**config.mk**
```make
export PLATFORM = ihp-sg13g2
export DESIGN_NAME = muldiv_iter
export DESIGN_NICKNAME = d
export VERILOG_FILES = /design/src/rtl/muldiv_iter.sv
export SDC_FILE = /design/constraint.sdc
export NUM_CORES = 2
export LEC_CHECK = 0
export ABC_AREA = 1
export BUFFER_PORTS_ARGS = -buffer_cell sg13g2_buf_2
export CORE_UTILIZATION = 65
export CTS_BUF_LIST = sg13g2_buf_8
export DETAILED_ROUTE_END_ITERATION = 10
export HOLD_SLACK_MARGIN = 0.03
export PLACE_DENSITY = 0.88
export SLEW_MARGIN = 20
export SYNTH_ARGS = -nofsm -noshare
export SYNTH_HDL_FRONTEND = slang
export SYNTH_SLANG_ARGS = --single-unit
```
**constraint.sdc**
```tcl
create_clock -name clk -period 18.8 [get_ports clk]
set_input_delay 3.76 -clock clk [delete_from_list [all_inputs] [get_ports clk]]
set_output_delay 3.76 -clock clk [all_outputs]
set_load 0.01 [all_outputs]
```
**src/rtl/muldiv_iter.sv**
```systemverilog
// muldiv_iter: iterative RV64M multiply/divide unit beside the EX stage.
// A radix-2 shift-add multiply or restoring divide runs one bit per cycle.
// The unit holds the pipeline through stall_o until the result is ready.
//
// Ports:
//   clk, rst        clock; asynchronous active-high reset
//   req_valid_i     M-extension instruction present in EX, held while stalled
//   funct3_i        [2] 0=multiply 1=divide; [1:0] are decoded by EX, which
//                   selects between result_l_o and result_h_o
//   word_i          *W variant: operands truncated to 32 bits, results sign-extended
//   rs1_data_i      operand A / dividend
//   rs2_data_i      operand B / divisor
//   rs1_sign_i      treat A as signed
//   rs2_sign_i      treat B as signed
//   flush_i         kill the in-flight operation
//   stall_o         pipeline hold request (combinational)
//   busy_o          unit not idle
//   result_valid_o  one-cycle pulse when the results are valid
//   result_l_o      product[63:0] or quotient
//   result_h_o      product[127:64] or remainder
module muldiv_iter #(
    parameter int XLEN = 64,
    parameter int ITER = 64
) (
    input  logic            clk,
    input  logic            rst,
    input  logic            req_valid_i,
    input  logic [2:0]      funct3_i,
    input  logic            word_i,
    input  logic [XLEN-1:0] rs1_data_i,
    input  logic [XLEN-1:0] rs2_data_i,
    input  logic            rs1_sign_i,
    input  logic            rs2_sign_i,
    input  logic            flush_i,
    output logic            stall_o,
    output logic            busy_o,
    output logic            result_valid_o,
    output logic [XLEN-1:0] result_l_o,
    output logic [XLEN-1:0] result_h_o
);
    localparam int HW = XLEN / 2;
    localparam int CW = $clog2(ITER);

    typedef enum logic [1:0] {IDLE, CALC, DONE} state_t;
    state_t state, state_next;

    logic [CW-1:0]   counter;
    logic [XLEN-1:0] acc_hi;   // multiply: upper product half; divide: partial remainder
    logic [XLEN-1:0] acc_lo;   // multiply: multiplier/low product; divide: dividend/quotient
    logic [XLEN-1:0] opb;      // multiplicand or divisor magnitude
    logic            is_div;
    logic            is_word;
    logic            neg_lo;   // negate product, or negate quotient
    logic            neg_hi;   // negate remainder

    // Quotient/remainder selection happens in EX; only bit 2 matters here.
    logic unused_funct3;
    assign unused_funct3 = ^funct3_i[1:0];

    function automatic logic [XLEN-1:0] wext(input logic [XLEN-1:0] x);
        return {{HW{x[HW-1]}}, x[HW-1:0]};
    endfunction

    // ---------------- accept-time operand preparation ----------------
    logic            accept;
    logic            div_in;
    logic            div_signed;
    logic            sa, sb;
    logic [XLEN-1:0] a_ext, b_ext, a_mag, b_mag, min_neg;
    logic            div_zero, div_ovf, special;
    logic [XLEN-1:0] spec_q, spec_r;

    always_comb begin
        accept     = (state == IDLE) & req_valid_i & ~flush_i;
        div_in     = funct3_i[2];
        div_signed = rs1_sign_i & rs2_sign_i;
        if (word_i) begin
            a_ext = {{HW{rs1_sign_i & rs1_data_i[HW-1]}}, rs1_data_i[HW-1:0]};
            b_ext = {{HW{rs2_sign_i & rs2_data_i[HW-1]}}, rs2_data_i[HW-1:0]};
        end else begin
            a_ext = rs1_data_i;
            b_ext = rs2_data_i;
        end
        sa = (div_in ? div_signed : rs1_sign_i) & a_ext[XLEN-1];
        sb = (div_in ? div_signed : rs2_sign_i) & b_ext[XLEN-1];
        a_mag = sa ? -a_ext : a_ext;
        b_mag = sb ? -b_ext : b_ext;
        // Most-negative value; in word mode it is -2^31 sign-extended.
        min_neg  = word_i ? {{(HW+1){1'b1}}, {(HW-1){1'b0}}} : {1'b1, {(XLEN-1){1'b0}}};
        div_zero = div_in & (b_ext == '0);
        div_ovf  = div_in & div_signed & (a_ext == min_neg) & (b_ext == '1);
        special  = div_zero | div_ovf;
        spec_q   = div_zero ? '1 : a_ext;
        spec_r   = div_zero ? a_ext : '0;
    end

    // ---------------- one iteration of the datapath ----------------
    logic [XLEN:0]     mul_sum, div_shift;
    logic [XLEN-1:0]   step_hi, step_lo;
    logic [2*XLEN-1:0] prod_fix;
    logic [XLEN-1:0]   fin_l, fin_h;

    always_comb begin
        mul_sum   = {1'b0, acc_hi} + {1'b0, opb};
        div_shift = {acc_hi, acc_lo[XLEN-1]};
        if (is_div) begin
            // Invariant rem < divisor keeps the subtracted remainder within XLEN bits.
            if (div_shift >= {1'b0, opb}) begin
                step_hi = div_shift[XLEN-1:0] - opb;
                step_lo = {acc_lo[XLEN-2:0], 1'b1};
            end else begin
                step_hi = div_shift[XLEN-1:0];
                step_lo = {acc_lo[XLEN-2:0], 1'b0};
            end
        end else if (acc_lo[0]) begin
            step_hi = mul_sum[XLEN:1];
            step_lo = {mul_sum[0], acc_lo[XLEN-1:1]};
        end else begin
            step_hi = {1'b0, acc_hi[XLEN-1:1]};
            step_lo = {acc_hi[0], acc_lo[XLEN-1:1]};
        end
        prod_fix = neg_lo ? -{step_hi, step_lo} : {step_hi, step_lo};
        if (is_div) begin
            fin_l = neg_lo ? -step_lo : step_lo;
            fin_h = neg_hi ? -step_hi : step_hi;
        end else begin
            fin_l = prod_fix[XLEN-1:0];
            fin_h = prod_fix[2*XLEN-1:XLEN];
        end
        if (is_word) begin
            fin_l = wext(fin_l);
            fin_h = wext(fin_h);
        end
    end

    // ---------------- FSM ----------------
    always_ff @(posedge clk or posedge rst) begin
        if (rst) state <= IDLE;
        else     state <= state_next;
    end

    always_comb begin
        state_next     = state;
        stall_o        = req_valid_i & ~flush_i & (state != DONE);
        busy_o         = (state != IDLE);
        result_valid_o = (state == DONE) & ~flush_i;
        case (state)
            IDLE: if (accept) state_next = special ? DONE : CALC;
            CALC: begin
                if (flush_i)                         state_next = IDLE;
                else if (counter == CW'(ITER - 1))   state_next = DONE;
            end
            DONE:    state_next = IDLE;
            default: state_next = IDLE;
        endcase
    end

    // ---------------- datapath registers ----------------
    always_ff @(posedge clk or posedge rst) begin
        if (rst) begin
            counter    <= '0;
            acc_hi     <= '0;
            acc_lo     <= '0;
            opb        <= '0;
            is_div     <= 1'b0;
            is_word    <= 1'b0;
            neg_lo     <= 1'b0;
            neg_hi     <= 1'b0;
            result_l_o <= '0;
            result_h_o <= '0;
        end else if (accept) begin
            counter <= '0;
            acc_hi  <= '0;
            acc_lo  <= a_mag;
            opb     <= b_mag;
            is_div  <= div_in;
            is_word <= word_i;
            neg_lo  <= sa ^ sb;
            neg_hi  <= sa;
            if (special) begin
                result_l_o <= word_i ? wext(spec_q) : spec_q;
                result_h_o <= word_i ? wext(spec_r) : spec_r;
            end
        end else if (state == CALC && !flush_i) begin
            acc_hi  <= step_hi;
            acc_lo  <= step_lo;
            counter <= counter + CW'(1);
            if (counter == CW'(ITER - 1)) begin
                result_l_o <= fin_l;
                result_h_o <= fin_h;
            end
        end
    end
endmodule

```
Yosys cells after proc, flatten, opt, wreduce, memory -nomap -nowiden --
Index checks and enable logic that the tools add are counted.
Word-level totals: bits of input ports 138, register bits after elaboration 332
Operators by class: eq/ne operators 9, $add $sub $neg 8, order comparisons 1, multiplexer cells 43, bitwise gates (word level) 17, reduce and logical (&&, ||, !) cells 9
Operators with widths (number):
- $mux 64 | 31
- $neg 64->64 | 4
- $mux 128 | 1
- $neg 128->128 | 1
- $add 64x64->65 | 1
- $ge 65x64->1 | 1
- $eq 64x64->1 | 1
- $eq 64x64->1 const B | 1
- $logic_not 64->1 | 1
- $sub 64x64->64 | 1
- $mux 63 | 1
- $and 1x1->1 | 14
- $mux 6 | 2
- $mux 2 | 4
- $add 6x1->6 const B | 1
- $eq 6x6->1 const B | 1
- $reduce_bool 2->1 | 3
- $ne 2x2->1 const B | 2
- $pmux 2 s2 | 1
- $mux 1 | 3
- $ne 3x3->1 const B | 1
- $reduce_and 3->1 | 1
- $eq 2x1->1 const B | 1
- $eq 2x2->1 const B | 1
- 8 further kinds | 8

Depth between registers and ports, before layout --
depth after elaboration 10, depth in mapped cells 54

Worst setup path after synthesis --
No wires, ideal clock.
kind input-to-output, start in req_valid_i, end out stall_o, stages on the path 3, data required time 15040 ps, path slack 11053 ps, arrival 3987 ps, path through nor2b_1 > inv_1 > a21oi_1
Between the ends: word-level cells in the longest chain between the ends 2
Ends and longest elaborated chain:
- from (decl) | line 27 | input logic req_valid_i,
- $and 1x1->1 (2 in series) | line 144 | stall_o = req_valid_i & ~flush_i & (state != DONE);
- to (decl) | line 35 | output logic stall_o,
No other way between the ends.

==> results.json <==
{
  "port_buffers": 266,
  "synth_comb_area_leader": "simple AND/OR/NAND/NOR gates",
  "critPathSlowestCell": "nand3_1",
  "syn_inst": 5514,
  "grt_pass1_vias": 34900,
  "dp_cells": 5740,
  "start_util_pct": 66.0,
  "die_h_um": 337,
  "grt_max_degree": 9,
  "antenna_cells": 0,
  "grt_util_all_layers_pct": 17.4,
  "hold_viol_final": 0,
  "finalSetupViolations": 0,
  "cts_resized": 0,
  "drv_fanout": 0,
  "slew_headroom_pct": 71.1,
  "final_layout_size_suffix_gt1_share_pct": 7.46,
  "crit_type": "primary input to flip-flop",
  "design.core.area_mm2": 0.0902,
  "hold_class": "flip-flop to flip-flop",
  "wl_per_cell_um": 27.1,
  "timing.final.ws_setup_ns": 9.31,
  "postCtsSetupBuffers": 0,
  "ys_ff_latch": 332,
  "drv_cap": 0,
  "power_leakage_nw": 2000,
  "holdWs_ns": 0.285,
  "yosys.area.top_type": "dfrbpq_1",
  "routedLengthmetal2_um": 66300,
  "setup_tns_ns": 0,
  "htreeDepth": 3,
  "gp_congestion": 0.603,
  "place_ws_ns": 9.08,
  "root_buffer": "buf_8",
  "layout.cells.non_filler": 5803,
  "ys_seq_area_share_pct": 27.3,
  "critPathArrivalTime_ns": 9.69,
  "yosysUniqueCellTypes": 36,
  "timing.fmax_ghz": 0.105,
  "yosysWarnings": 1,
  "cts_buffers": 52,
  "synth-xor-area-share_pct": 5.98,
  "cp_max_fo": 8,
  "tightest_slew_ns": 0.725,
  "cts.sinks": 332,
  "ctsLongestPathBuffers": 3,
  "clock_latency_ns": 0.34,
  "syn_nets": 5652,
  "die_area_mm2": 0.114,
  "finClkSkew_ns": 0.0187,
  "die_w_um": 337,
  "yosys.area_share.simple_pct": 34.7,
  "clk_pin_slew_ns": 0.03,
  "synth_top_area_share_pct": 27.3,
  "grt-ovfl-total": 0,
  "min_period_ns": 9.49,
  "path_buf_inv": 10,
  "drtIter0Drc": 3103,
  "critPathCaptureType": "flip-flop",
  "synth_mux_area_share_pct": 0.0915,
  "cp_common_cell": "nor2_2",
  "ios": 269,
  "rsz0062_at_grt": "false",
  "wl_metal3_um": 72600,
  "routed.top_layer": "Metal5",
  "grt_pass1_wl_um": 236000,
  "viasPerCell": 6.51,
  "firstDrtPassIters": 6,
  "fin_crit_sh_pct": 50.5,
  "p_per_area_mw_per_mm2": 67.7,
  "dp_hpwl_um": 131000,
  "drc": 0,
  "antenna_found_initial": 0,
  "synth-compound-area-share_pct": 18.9,
  "start_kind": "primary input",
  "synthTopCellsByArea": "dfrbpq_1 27%, nand2_1 11%, nor2_1 9.7%",
  "postSynthAreaPerCell_um2": 10.8,
  "cp_data_required_time_ns": 19.00,
  "vias": 37800,
  "area_growth_syn_to_layout_pct": 4.89,
  "hold_buffers": 0,
  "syn-cell-area_mm2": 0.0595,
  "critPathTopFamily": "simple AND/OR/NAND/NOR gates",
  "num_rows": 79,
  "peakVddDrop_v": 0.00261,
  "slowest_delay_ns": 0.29,
  "tapCellCount": 0,
  "wl_metal4_um": 16400,
  "cts_tree": "built",
  "drtAntennaViolNets": 0,
  "drv_slew": 0,
  "drt_wl_total_um": 157000,
  "status": "complete, no violations",
  "nNetsFinal": 5932
}
## cell usage in the layout (no fill, tap or decap)
cell / count
xor2_1: 43
nand2b_1: 88
nor2_1: 796
buf_1: 359
buf_2: 266
nand4_1: 24
nand2b_2: 5
a21oi_1: 579
nand2_1: 939
nor2_2: 28
and2_1: 45
nor4_2: 2
o21ai_1: 462
nor3_2: 6
nand3_1: 291
inv_1: 756
a21oi_2: 7
nor2b_2: 3
a22oi_1: 88
a221oi_1: 23
nand2_2: 39
xnor2_1: 202
nor2b_1: 151
inv_8: 1
a21o_1: 30
and3_1: 3
nor4_1: 29
buf_8: 57
and4_1: 1
nand3b_1: 25
or2_1: 6
inv_2: 19
nor3_1: 95
dfrbpq_1: 332
mux2_1: 3
## power breakdown
part           total, mW  internal (mW)  switching, mW
sequential          1.49           1.33          0.164
clock              0.417          0.225          0.191
combinational       2.32          0.782           1.53
total               4.23           2.34           1.89
## sequential cells by signal, indices dropped and copies added, names as in the netlist
name	flops
is_div	1
result_h_o	64
neg_lo	1
state	2
acc_lo	64
is_word	1
result_l_o	64
acc_hi	64
neg_hi	1
opb	64
counter	6
## cell families after synthesis
logic type | count (synthesis)
buffers and inverters | 1169
xor gates and xnor gates | 245
and+or+nand+nor | 2576
AOI/OAI and AO/OA | 1189
muxes | 3
DFF | 332
## path summary, 6_finish.rpt
kind,from,to,slack [ns],cells past startpoint
max in group asynchronous,rst,result_h_o[50],13.20,9
min in group asynchronous,rst,result_l_o[10],3.73,2
worst min register to register,result_l_o[17],result_l_o[17],0.29,2
worst min-delay path,result_l_o[17],result_l_o[17],0.29,2
worst max register to register,acc_lo[63],result_h_o[50],12.07,49
worst max-delay path,rs2_data_i[0],result_l_o[50],9.31,49
## final cells by class
cell class                      count  area, µm²
Clock buffer                       57       1340
Clock inverter                      6       47.2
Fill cell                        4862      27800
Inverter                          770       4220
Multi-Input combinational cell   4013      35500
Sequential cell                   332      16300
Timing Repair Buffer              625       5020
## cell usage after synthesis
master,number
buf_1,328
dfrbpq_1,332
nor3_1,95
nor2_2,28
nor2b_2,3
nor4_2,2
inv_1,752
xnor2_1,202
nand4_1,24
buf_8,21
nor3_2,6
nand2_1,939
nor2_1,796
nand3b_1,25
a21oi_1,579
or2_1,6
a221oi_1,23
buf_2,24
nor2b_1,151
nor4_1,29
nand3_1,291
xor2_1,43
mux2_1,3
a22oi_1,88
a21o_1,30
nand2b_1,88
and4_1,1
buf_16,1
and3_1,3
and2_1,45
nand2_2,39
inv_2,18
o21ai_1,462
buf_4,25
nand2b_2,5
a21oi_2,7
## worst register-to-register path: cells and delay by family, from the launching register on
kind	cells	stage delay, ns
buffers and inverters	6	1.23
AO/OA/AOI/OAI	3	0.29
flip-flops	1	0.26
AND/OR/NAND/NOR	40	4.85
## metrics by stage
stage          cell area [µm²]  power (mW)  util (%)
4_1_cts                  62400        4.15      69.2
6_report                 62400        4.23      69.2
3_3_place_gp             61000        3.66      67.6
5_1_grt                  62400        4.48      69.2
3_5_place_dp             61000        3.72      67.6
2_1_floorplan            59500        3.11         -
## per-layer routing
layer,vias to the layer above,global-route usage [%]
Metal3,2441,29.5
Metal5,-,0.293
Metal4,123,1.60
Metal1,18300,-
Metal2,16900,39.1
Power figures use the tool's default switching activity.
